--- src/rtl/vga_pkg.sv ---
// Shared constants and types for the 640x480@60 VGA raster timing generator.
package vga_pkg;

    localparam int CNT_W      = 10;
    localparam int CELL_SHIFT = 5;
    localparam int CELL_W     = CNT_W - CELL_SHIFT;

    localparam int CLK_DIV = 4;

    localparam int H_VIS  = 640;
    localparam int H_FP   = 16;
    localparam int H_SYNC = 96;
    localparam int H_BP   = 48;
    localparam int V_VIS  = 480;
    localparam int V_FP   = 10;
    localparam int V_SYNC = 2;
    localparam int V_BP   = 33;

    localparam int H_TOT    = H_VIS + H_FP + H_SYNC + H_BP;
    localparam int V_TOT    = V_VIS + V_FP + V_SYNC + V_BP;
    localparam int HS_BEGIN = H_VIS + H_FP;
    localparam int HS_END   = HS_BEGIN + H_SYNC - 1;
    localparam int VS_BEGIN = V_VIS + V_FP;
    localparam int VS_END   = VS_BEGIN + V_SYNC - 1;

    typedef logic [CNT_W-1:0]  cnt_t;
    typedef logic [CELL_W-1:0] cell_t;

    // Inclusive unsigned window test on a counter value.
    function automatic logic in_window(input cnt_t x, input cnt_t lo, input cnt_t hi);
        return (x >= lo) && (x <= hi);
    endfunction

endpackage

--- src/rtl/vga_timing_gen_if.sv ---
// Raster timing bus: the generator drives it (master), the colour and cell-memory stages consume it (slave).
interface vga_timing_gen_if;
    import vga_pkg::*;

    logic  pix_en;
    cnt_t  h_cnt;
    cnt_t  v_cnt;
    logic  valid;
    logic  hsync;
    logic  vsync;
    cell_t cell_col;
    cell_t cell_row;
    logic  line_start;
    logic  frame_start;

    modport master (
        output pix_en, h_cnt, v_cnt, valid, hsync, vsync,
        output cell_col, cell_row, line_start, frame_start
    );

    modport slave (
        input pix_en, h_cnt, v_cnt, valid, hsync, vsync,
        input cell_col, cell_row, line_start, frame_start
    );

endinterface

--- src/rtl/vga_axis_counter.sv ---
// Wrapping position counter for one raster axis, with its look-ahead value and terminal count.
module vga_axis_counter
    import vga_pkg::*;
#(
    parameter int TOTAL = 800
) (
    input  logic clk,
    input  logic rst,
    input  logic i_en,
    output cnt_t o_cnt,
    output cnt_t o_cnt_nxt,
    output logic o_tc
);

    cnt_t r_cnt;
    cnt_t w_nxt;
    logic w_tc;

    // Look-ahead value lets the parent register decodes in step with the count.
    always_comb begin
        w_tc  = (r_cnt == CNT_W'(TOTAL - 1));
        w_nxt = r_cnt;
        if (i_en) begin
            if (w_tc) begin
                w_nxt = '0;
            end else begin
                w_nxt = r_cnt + CNT_W'(1);
            end
        end else begin
            w_nxt = r_cnt;
        end
    end

    // Count register.
    always_ff @(posedge clk or posedge rst) begin
        if (rst) begin
            r_cnt <= '0;
        end else begin
            r_cnt <= w_nxt;
        end
    end

    assign o_cnt     = r_cnt;
    assign o_cnt_nxt = w_nxt;
    assign o_tc      = w_tc;

endmodule

--- src/rtl/vga_timing_gen.sv ---
// VGA raster timing generator: pixel strobe, H/V counters, syncs, visible flag and line/frame markers.
// Build option VGA_PIPE_ALIGN_EN delays coordinates and syncs by one pixel to match a 1-pixel cell-memory read.
module vga_timing_gen #(
    parameter int CLK_DIV = vga_pkg::CLK_DIV,
    parameter int H_VIS   = vga_pkg::H_VIS,
    parameter int H_FP    = vga_pkg::H_FP,
    parameter int H_SYNC  = vga_pkg::H_SYNC,
    parameter int H_BP    = vga_pkg::H_BP,
    parameter int V_VIS   = vga_pkg::V_VIS,
    parameter int V_FP    = vga_pkg::V_FP,
    parameter int V_SYNC  = vga_pkg::V_SYNC,
    parameter int V_BP    = vga_pkg::V_BP
) (
    input  logic             clk,
    input  logic             rst,
    vga_timing_gen_if.master vga
);
    import vga_pkg::*;

    localparam int H_TOT    = H_VIS + H_FP + H_SYNC + H_BP;
    localparam int V_TOT    = V_VIS + V_FP + V_SYNC + V_BP;
    localparam int HS_BEGIN = H_VIS + H_FP;
    localparam int HS_END   = HS_BEGIN + H_SYNC - 1;
    localparam int VS_BEGIN = V_VIS + V_FP;
    localparam int VS_END   = VS_BEGIN + V_SYNC - 1;
    localparam int DIV_W    = $clog2(CLK_DIV);

    logic [DIV_W-1:0] r_div;
    logic             r_pix_en;
    cnt_t             w_h_cnt;
    cnt_t             w_v_cnt;
    cnt_t             w_h_nxt;
    cnt_t             w_v_nxt;
    logic             w_h_tc;
    logic             w_v_tc;
    logic             w_v_en;
    logic             w_valid_nxt;
    logic             w_hsync_nxt;
    logic             w_vsync_nxt;
    logic             r_valid;
    logic             r_hsync;
    logic             r_vsync;
    logic             r_line_start;
    logic             r_frame_start;

    // Pixel divider; the strobe is registered one step early so it is high while div sits at its last value.
    always_ff @(posedge clk or posedge rst) begin
        if (rst) begin
            r_div    <= '0;
            r_pix_en <= 1'b0;
        end else begin
            if (r_div == DIV_W'(CLK_DIV - 1)) begin
                r_div <= '0;
            end else begin
                r_div <= r_div + DIV_W'(1);
            end
            r_pix_en <= (r_div == DIV_W'(CLK_DIV - 2));
        end
    end

    assign w_v_en = r_pix_en & w_h_tc;

    vga_axis_counter #(.TOTAL(H_TOT)) u_h_axis (
        .clk       (clk),
        .rst       (rst),
        .i_en      (r_pix_en),
        .o_cnt     (w_h_cnt),
        .o_cnt_nxt (w_h_nxt),
        .o_tc      (w_h_tc)
    );

    vga_axis_counter #(.TOTAL(V_TOT)) u_v_axis (
        .clk       (clk),
        .rst       (rst),
        .i_en      (w_v_en),
        .o_cnt     (w_v_cnt),
        .o_cnt_nxt (w_v_nxt),
        .o_tc      (w_v_tc)
    );

    // Decode from the next position so the registered flags line up with the counters.
    always_comb begin
        w_valid_nxt = (w_h_nxt < CNT_W'(H_VIS)) && (w_v_nxt < CNT_W'(V_VIS));
        w_hsync_nxt = !in_window(w_h_nxt, CNT_W'(HS_BEGIN), CNT_W'(HS_END));
        w_vsync_nxt = !in_window(w_v_nxt, CNT_W'(VS_BEGIN), CNT_W'(VS_END));
    end

    // Flags only move with the strobe, so (0,0) shows invalid until the first pixel step.
    always_ff @(posedge clk or posedge rst) begin
        if (rst) begin
            r_valid       <= 1'b0;
            r_hsync       <= 1'b1;
            r_vsync       <= 1'b1;
            r_line_start  <= 1'b0;
            r_frame_start <= 1'b0;
        end else begin
            if (r_pix_en) begin
                r_valid <= w_valid_nxt;
                r_hsync <= w_hsync_nxt;
                r_vsync <= w_vsync_nxt;
            end
            r_line_start  <= r_pix_en & w_h_tc;
            r_frame_start <= r_pix_en & w_h_tc & w_v_tc;
        end
    end

`ifdef VGA_PIPE_ALIGN_EN
    cnt_t r_d_h_cnt;
    cnt_t r_d_v_cnt;
    logic r_d_valid;
    logic r_d_hsync;
    logic r_d_vsync;

    // One-pixel delay stage; cell coordinates bypass it to feed the memory read early.
    always_ff @(posedge clk or posedge rst) begin
        if (rst) begin
            r_d_h_cnt <= '0;
            r_d_v_cnt <= '0;
            r_d_valid <= 1'b0;
            r_d_hsync <= 1'b1;
            r_d_vsync <= 1'b1;
        end else if (r_pix_en) begin
            r_d_h_cnt <= w_h_cnt;
            r_d_v_cnt <= w_v_cnt;
            r_d_valid <= r_valid;
            r_d_hsync <= r_hsync;
            r_d_vsync <= r_vsync;
        end
    end

    assign vga.h_cnt = r_d_h_cnt;
    assign vga.v_cnt = r_d_v_cnt;
    assign vga.valid = r_d_valid;
    assign vga.hsync = r_d_hsync;
    assign vga.vsync = r_d_vsync;
`else
    assign vga.h_cnt = w_h_cnt;
    assign vga.v_cnt = w_v_cnt;
    assign vga.valid = r_valid;
    assign vga.hsync = r_hsync;
    assign vga.vsync = r_vsync;
`endif

    assign vga.pix_en      = r_pix_en;
    assign vga.cell_col    = w_h_cnt[CNT_W-1:CELL_SHIFT];
    assign vga.cell_row    = w_v_cnt[CNT_W-1:CELL_SHIFT];
    assign vga.line_start  = r_line_start;
    assign vga.frame_start = r_frame_start;

endmodule

--- src/flat_wrapper.sv ---
// flat-port wrapper written by rule: the top's interface ports become plain ports
module vga_timing_gen_flat import vga_pkg::*;
#(
    parameter int CLK_DIV = vga_pkg::CLK_DIV,
    parameter int H_VIS   = vga_pkg::H_VIS,
    parameter int H_FP    = vga_pkg::H_FP,
    parameter int H_SYNC  = vga_pkg::H_SYNC,
    parameter int H_BP    = vga_pkg::H_BP,
    parameter int V_VIS   = vga_pkg::V_VIS,
    parameter int V_FP    = vga_pkg::V_FP,
    parameter int V_SYNC  = vga_pkg::V_SYNC,
    parameter int V_BP    = vga_pkg::V_BP
)
  (clk, rst, vga_pix_en, vga_h_cnt, vga_v_cnt, vga_valid, vga_hsync, vga_vsync, vga_cell_col, vga_cell_row, vga_line_start, vga_frame_start);
  vga_timing_gen_if vga_i ();
  input  logic clk;
  input  logic rst;
  output wire logic [$bits(vga_i.pix_en)-1:0] vga_pix_en;
  output wire logic [$bits(vga_i.h_cnt)-1:0] vga_h_cnt;
  output wire logic [$bits(vga_i.v_cnt)-1:0] vga_v_cnt;
  output wire logic [$bits(vga_i.valid)-1:0] vga_valid;
  output wire logic [$bits(vga_i.hsync)-1:0] vga_hsync;
  output wire logic [$bits(vga_i.vsync)-1:0] vga_vsync;
  output wire logic [$bits(vga_i.cell_col)-1:0] vga_cell_col;
  output wire logic [$bits(vga_i.cell_row)-1:0] vga_cell_row;
  output wire logic [$bits(vga_i.line_start)-1:0] vga_line_start;
  output wire logic [$bits(vga_i.frame_start)-1:0] vga_frame_start;
  assign vga_pix_en = vga_i.pix_en;
  assign vga_h_cnt = vga_i.h_cnt;
  assign vga_v_cnt = vga_i.v_cnt;
  assign vga_valid = vga_i.valid;
  assign vga_hsync = vga_i.hsync;
  assign vga_vsync = vga_i.vsync;
  assign vga_cell_col = vga_i.cell_col;
  assign vga_cell_row = vga_i.cell_row;
  assign vga_line_start = vga_i.line_start;
  assign vga_frame_start = vga_i.frame_start;
  vga_timing_gen #(.CLK_DIV(CLK_DIV), .H_VIS(H_VIS), .H_FP(H_FP), .H_SYNC(H_SYNC), .H_BP(H_BP), .V_VIS(V_VIS), .V_FP(V_FP), .V_SYNC(V_SYNC), .V_BP(V_BP)) u_core (.clk(clk), .rst(rst), .vga(vga_i));
endmodule
--- config.mk ---
export PLATFORM = ihp-sg13g2
export DESIGN_NAME = vga_timing_gen_flat
export DESIGN_NICKNAME = d
export VERILOG_FILES = /design/src/rtl/vga_pkg.sv /design/src/rtl/vga_timing_gen_if.sv /design/src/rtl/vga_axis_counter.sv /design/src/rtl/vga_timing_gen.sv /design/src/flat_wrapper.sv
export SDC_FILE = /design/constraint.sdc
export NUM_CORES = 1
export LEC_CHECK = 0
export BUFFER_PORTS_ARGS = -buffer_cell sg13g2_buf_4
export CAP_MARGIN = 20
export CORE_MARGIN = 22
export CORE_UTILIZATION = 57
export CTS_CLUSTER_DIAMETER = 120
export DETAILED_ROUTE_END_ITERATION = 6
export GPL_TIMING_DRIVEN = 0
export PLACE_DENSITY = 0.95
export SYNTH_ARGS = -nofsm -noshare
export SYNTH_HDL_FRONTEND = slang
export SYNTH_HIERARCHICAL = 1
export SYNTH_SLANG_ARGS = --single-unit
--- constraint.sdc ---
create_clock -name clk -period 4.67 [get_ports clk]
set_clock_uncertainty 0.15 [all_clocks]
set_input_delay 0.2335 -clock clk [delete_from_list [all_inputs] [get_ports clk]]
set_output_delay 0.2335 -clock clk [all_outputs]
set_load 0.01 [all_outputs]
==> impl_results.md, run 1 <==
* Status: finished, final reports clean
* Stages on worst setup path at 11
* XOR/XNOR share of the synthesized area at 10.6%
* Hold Crit Class: in2async
* CP Cell Sequence: nand4_1, nor4_2, and2_1, buf_1, nand4_1, nor3_1, xnor2_1, a21oi_1, nor2b_2, nand4_1, a21o_1
* Fillers at 185
* CTS Buf Count at 5
* Io pins at 38
* Hpwl dp at 3.89 mm
* Pwr dens at 126 nW/um^2
* Finish-stage setup viols at 0
* DRT Pass-1 Iters at 4
* Slew of the pin with the lowest slew margin at 278 ps
* Critical Path Fanout Max at 8
* Routed vias/inst at 6.04
* Multi-input logic area at approximately 960 sq um
* Max Clk Rate at 0.431 GHz
* Mean Syn Cell Area at 18.1 sq um
* Crit path max-delay family: simple AND/OR/NAND/NOR gates
* Routed WL at 4.67 mm
* VDD IR max at 1.16 mV
* #FFs+latches synth at 28
* CTS sink cnt at 28
* Nets at approximately 190
* Min Tclk post-route at 2320 ps
* Biggest cell delay along the critical path at 290 ps
* Period utilization at between 40% and 50%
* Die X at approximately 110 um
* Core area at 4190 sq um
* First-pass GRT wire length at 7.47 mm
* Most frequent CP cell: nand4_1
* Layout cell share with drive strength beyond 1 at between 20% and 30%
* Buf/Inv on CP at 1
* Antenna diodes at 0
* Synth warn at 6
* Syn Nets at 138
* Leak Pwr at just over 90 nW
* Setup_tns at 0 ps
* Most common cell after layout, fill and taps aside: buf_4
* Vias in the first global route at 1110
* Pin count of the biggest net entering global routing at 9
* RSZ-0062 raised after global routing: false
* Post-synthesis compound-gate area fraction at 3.99%
* Clk Latency, worst-skew pair at 210 ps
* Reg-to-Reg End: u_core/vga.valid
* Req. time, crit path at 4620 ps
* Critical path launch point: u_core/u_h_axis/o_cnt[2]
* Worst-path clk slew at 70 ps
* Syn Inst Count at 136
* Setup bufs post-CTS at 0
* Final Util at 73.3%
* Max-fanout violation count at 0
* Post-DRT Antenna Nets at 0
* Worst setup path end: u_core/vga.valid
* Placer Congestion at between 0.5 and 0.6
* H-tree depth reported by CTS at 2
* Rel. slew slack at about nine tenths
* WS Path Type: reg2reg
* Mapped cell area at 2450 sq um
* Clock root buffer: buf_2
* GRT Residual Overflow at 0
* Post-synthesis mux area share at less than 1%
* Simple-Gate Fraction of Synth Area at 23.6%
* Wire per inst at about 26 um
* Slowest-stage cell, CP: nand4_1
* Post-synthesis cell type count at 26
* Initial core utilization at 58.5%
* Initial antenna violation count at 0
* Iter 0 DRT Violations at 72
* Seq/Total Area, Yosys at 55.9%
* Die height at 110 um
* Register area at 1370 sq um
* IO buf count at 37
* Hold buffer count at CTS at 0
* Reg2reg start: u_core/u_h_axis/o_cnt[2]
* Worst R2R Path Depth at 11
* GRT Total Usage at 5.76%
* Full die area at 12000 sq um
* Most frequent cells in the layout: buf_4, dfrbpq_1, buf_1
* Vias at 1105
* Well Taps at 0
* R2r setup slk at 2350 ps
* PostCTS Resize Cnt at 0
* # rows at 17
* Crit path launch type: flip-flop
* Layout area overhead at 25.2%
* TritonCTS clock tree: done
* Hold Fails Final Rpt at 0
* Worst setup EP type: flip-flop
* Worst setup slack after layout at roughly 2400 ps
* Max clock buf depth at 2
* Largest family of logic cells by synthesized area: simple AND/OR/NAND/NOR gates
* Max cap viols at 0
* Max-slew violation count at 0
* DR DRC count at 0
* DP Worst Slack at 2410 ps
* CP Data Arrival Time at 2260 ps
## stage by stage
stage	cell area (sq um)	power (mW)	cells	hold WS, ps
3_5_place_dp	3030	0.327	178	108
6_report	3070	0.387	183	120
5_1_grt	3070	0.396	183	101
4_1_cts	3070	0.388	183	116
3_3_place_gp	2990	0.326	173	107
2_1_floorplan	2450	0.325	136	96.5
## cells in the mapped netlist, drive strengths merged
master  count  share of area (%)
or4         1               0.59
nand2b      5                1.8
and4        1               0.67
nor3        3                1.1
nand2       9                2.7
xnor2      14                8.3
a21o        2                1.0
a21oi       3                1.1
or3         1               0.52
nor4        5                3.1
nand3       4                1.5
and3        1               0.52
xor2        4                2.4
nand3b      1               0.52
o21ai       5                1.8
dfrbpq     28                 56
nor2        6                1.8
mux2        1               0.74
inv        10                2.2
or2         2               0.74
nand4       7                3.1
buf        10                3.0
and2        6                2.2
nor2b       7                2.7
## state kept, by name, indices dropped and copies added, names as in the netlist
name / count
u_core/u_h_axis/o_cnt: 10
u_core/u_v_axis/o_cnt: 10
u_core/r_div: 2
u_core/vga.frame_start: 1
u_core/vga.hsync: 1
u_core/vga.line_start: 1
u_core/vga.pix_en: 1
u_core/vga.valid: 1
u_core/vga.vsync: 1
## worst reg2reg max path, stage by stage (launching register included)
cell      delay (ps)
dfrbpq_1         250
nand4_1          290
nor4_2           180
and2_1           160
buf_1            160
nand4_1          190
nor3_1           160
xnor2_1          150
a21oi_1          120
nor2b_2           70
nand4_1          190
a21o_1           150
## report_power, final
part / total, mW / internal, mW / switching (mW)
registers: 0.316 / 0.316 / 0
logic: 0.00413 / 0.000766 / 0.00334
clock network: 0.0666 / 0.0216 / 0.0450
total: 0.387 / 0.338 / 0.0483
## layer usage
| layer | global-route usage (%) | vias to the layer above | routed length [um] |
|---|---|---|---|
| Metal5 | 0 | - | 0 |
| Metal3 | 7.97 | 28 | 1920 |
| Metal1 | - | 562 | - |
| Metal4 | 0 | 0 | 118 |
| Metal2 | 16.2 | 515 | 2630 |
## layout make-up
| type | instances | share of cell area [%] |
|---|---|---|
| buffer | 10 | 2.36 |
| clock buffer | 5 | 1.48 |
| inverter | 10 | 1.77 |
| multi-input combinational | 88 | 31.1 |
| sequential | 28 | 44.6 |
| timing repair buffer | 42 | 18.7 |
## how the worst min path moves through the flow
stage	start	to	slack (ps)	cells after the start
2_1_floorplan	u_core/r_div[1]	u_core/r_div[1]	100	1
4_1_cts	rst	u_core/u_v_axis/o_cnt[3]	120	2
3_5_place_dp	u_core/r_div[1]	u_core/r_div[1]	110	1
3_3_place_gp	u_core/r_div[1]	u_core/r_div[1]	110	1
6_report	rst	u_core/u_v_axis/o_cnt[3]	120	2
5_1_grt	rst	u_core/u_v_axis/o_cnt[3]	100	2
## logic make-up (layout without fill, tap and decap cells)
group / Yosys count / in the layout
AND/OR/NAND/NOR: 59 / 59
flip-flops: 28 / 28
buffers and inverters: 20 / 67
XOR/XNOR: 18 / 18
AO/OA/AOI/OAI: 10 / 10
multiplexers: 1 / 1
No activity file was read; power rests on OpenSTA's default activity.
==> run 2, diff against run 1 <==
--- a/config.mk
+++ b/config.mk
@@ -5,14 +5,15 @@
 export SDC_FILE = /design/constraint.sdc
 export NUM_CORES = 1
 export LEC_CHECK = 0
+export ABC_AREA = 1
 export BUFFER_PORTS_ARGS = -buffer_cell sg13g2_buf_4
 export CAP_MARGIN = 20
 export CORE_MARGIN = 22
-export CORE_UTILIZATION = 57
+export CORE_UTILIZATION = 48
 export CTS_CLUSTER_DIAMETER = 120
 export DETAILED_ROUTE_END_ITERATION = 6
 export GPL_TIMING_DRIVEN = 0
-export PLACE_DENSITY = 0.95
+export PLACE_DENSITY = 0.88
 export SYNTH_ARGS = -nofsm -noshare
 export SYNTH_HDL_FRONTEND = slang
 export SYNTH_HIERARCHICAL = 1
==> constraint.sdc (replaced) <==
create_clock -name clk -period 2.1 [get_ports clk]
set_clock_uncertainty 0.15 [all_clocks]
set_input_delay 0.105 -clock clk [delete_from_list [all_inputs] [get_ports clk]]
set_output_delay 0.105 -clock clk [all_outputs]
set_load 0.01 [all_outputs]
==> impl_results.md, run 2 <==
* Status: finished, final reports clean
* Max Clk Rate at about 0.50 GHz
* GRT Total Usage at under 10%
* Buf/Inv on CP at 3
* Hold buffer count at CTS at 0
* Min Tclk post-route at 1990 ps
* Core area at 5170 sq um
* Syn Inst Count at 160
* Finish-stage setup viols at 0
* Slew of the pin with the lowest slew margin at 243 ps
* Crit path launch type: flip-flop
* Yosys top cell area share at roughly 54%
* Clock share of power at between 20% and 30%
* Worst setup slack after layout at 113 ps
* Routed WL at 4.73 mm
* Clk Latency, worst-skew pair at 200 ps
* Most common cell after layout, fill and taps aside: buf_4
* Max cap viols at 0
* Net load switching power at 0.115 mW
* WHS at 16.2 ps
* Post-synthesis cell type count at 23
* Post-Layout Cell Count at 210
* GRT Residual Overflow at 0
* Placed cells at 199
* DRT Pass-1 Iters at 4
* Die X at 117 um
* Top-count cell post-synth: dfrbpq_1
* Seq/Total Area, Yosys at a little over half
* Multi-input logic area at ~940 sq um
* Clock root buffer: buf_4
* Rel. slew slack at 90.3%
* DR DRC count at 0
* Worst setup EP type: flip-flop
* Vias at roughly 1100
* Biggest cell delay along the critical path at about 220 ps
* DP Worst Slack at -29.4 ps
* Layout area overhead at 27.1%
* Initial core utilization at 48.8%
* Placer Congestion at 0.492
* Internal Pwr Total at 0.798 mW
* Max-fanout violation count at 0
* Period utilization at 94.6%
* Flop pwr share at 77.6%
* Layout cell share with drive strength beyond 1 at roughly 30%
* Pwr dens at roughly 280 nW/um^2
* Nets at between 200 and 250
* H-tree depth reported by CTS at 2
* WS Path Type: reg2reg
* Sw Share at 12.6%
* Hold Fails Final Rpt at 0
* Hold Crit Class: in2async
* Most frequent cells in the layout: buf_4, inv_1, nand2_1, dfrbpq_1, buf_1
* Vias in the first global route at 1141
* Die height at 117 um
* Io pins at 38
* Register area at about 1400 sq um
* Syn Nets at 162
* Mapped cell area at 2530 sq um
* Crit path max-delay family: simple AND/OR/NAND/NOR gates
* Full die area at 13600 sq um
* CTS sink cnt at 28
* IO buf count at 37
* Hpwl dp at 3.77 mm
* Max-slew violation count at 0
* TritonCTS clock tree: done
* Critical Path Fanout Max at 6
* VDD IR max at 2.53 mV
* Wire per inst at 22.5 um
* Routed vias/inst at 5.38
* Leak Pwr at 145 nW
* Fillers at 261
* Req. time, crit path at 2040 ps
* Max clock buf depth at 2
* Dominant cells by area after synthesis: dfrbpq_1, nand2_1, inv_1, xnor2_1, nand3_1
* First-pass GRT wire length at 7.39 mm
* Metal4 routed WL at 35 um
* Metal2 Routed Length at 2.96 mm
* Comb pwr share at 1.0%
* # rows at 19
* #FFs+latches synth at 28
* Setup_tns at 0 ps
* CP Data Arrival Time at 1920 ps
* Pin count of the biggest net entering global routing at 9
* CTS Buf Count at 5
* Iter 0 DRT Violations at 42
* Main synth FF type: dfrbpq_1
* Synth area leader: dfrbpq_1
* Slowest-stage cell, CP: dfrbpq_2
* Worst-path clk slew at 50 ps
* WL Metal3 at about 1.7 mm
* Post-DRT Antenna Nets at 0
* Most frequent CP cell: nand2_1
* Antenna diodes at 0
* Initial antenna violation count at 0
* Synth warn at 6
* CP Cell Sequence: nand4_1, inv_1, nand3_1, nor2_1, nand2_1, inv_2, nor2b_2, nand4_1, buf_2, nor3_2, nand2_1, nand2b_1, nor2b_2, nand2b_1, nor2_1, nand2_1, nand2_1
* Mean Syn Cell Area at 15.8 sq um
* Well Taps at 0
* Top cells by count, synth: dfrbpq_1, inv_1, nand2_1
[run 2: metal layers]
| metal | track usage, % | part of all wire (%) | vias to the layer above |
|---|---|---|---|
| Metal4 | 0 | 0.74 | 0 |
| Metal1 | - | - | 610 |
| Metal5 | 0 | 0 | - |
| Metal3 | 6.36 | 37 | 18 |
| Metal2 | 14.5 | 62 | 502 |
[run 2: repair_timing]
action,4_1_cts,5_1_grt
setup buffers,2,4
endpoints found under the setup margin,2,2
pin swaps,0,1
resized for setup,0,5
gates cloned,0,0
[run 2: final timing paths]
kind | start | end | slack [ps] | cells after the start
max | u_core/u_h_axis/o_cnt[9] | u_core/vga.vsync | 110 | 17
min | rst | u_core/u_v_axis/o_cnt[4] | 20 | 2
max reg2reg | u_core/u_h_axis/o_cnt[9] | u_core/vga.vsync | 110 | 17
min reg2reg | u_core/r_div[1] | u_core/r_div[1] | 130 | 1
max in group asynchronous | rst | u_core/u_v_axis/o_cnt[0] | 1470 | 3
min in group clk | u_core/r_div[1] | u_core/r_div[1] | 130 | 1
[run 2: cell type report]
class,instances,area share (%)
clock buffers,5,2.26
plain buffers,10,2.26
multi-input cells,95,29.2
inverters,27,4.80
flip-flops and latches,28,42.9
repair buffers,45,18.6
[run 2: through the flow]
step	utilization (%)	area, sq um	total power, mW
6_report	62.1	3210	0.913
5_1_grt	62.1	3210	0.934
4_1_cts	61.2	3170	0.914
3_5_place_dp	59.5	3080	0.727
3_3_place_gp	59.2	3060	0.726
2_1_floorplan	-	2530	0.723
[run 2: power groups by stage]
| stage | logic (mW) | registers, mW | clock network [mW] |
|---|---|---|---|
| floorplan | 0.00519 | 0.718 | 0 |
| global placement | 0.00809 | 0.718 | 0 |
| detailed placement | 0.00955 | 0.718 | 0 |
| CTS | 0.00949 | 0.708 | 0.197 |
| global route | 0.0102 | 0.707 | 0.217 |
| finish | 0.00937 | 0.708 | 0.196 |
[run 2: cell families after synthesis]
group | count (synthesis) | share of synthesized area (%)
buf+inv | 37 | 8.91
xor+xnor | 10 | 5.75
compound gates | 7 | 2.66
flops | 28 | 54.3
simple gates | 78 | 28.4
[run 2: worst reg2reg max path: cells and delay by family, from the launching register on]
kind	cells	stage delay [ps]
buf+inv	3	270
simple gates	14	1240
flops	1	220
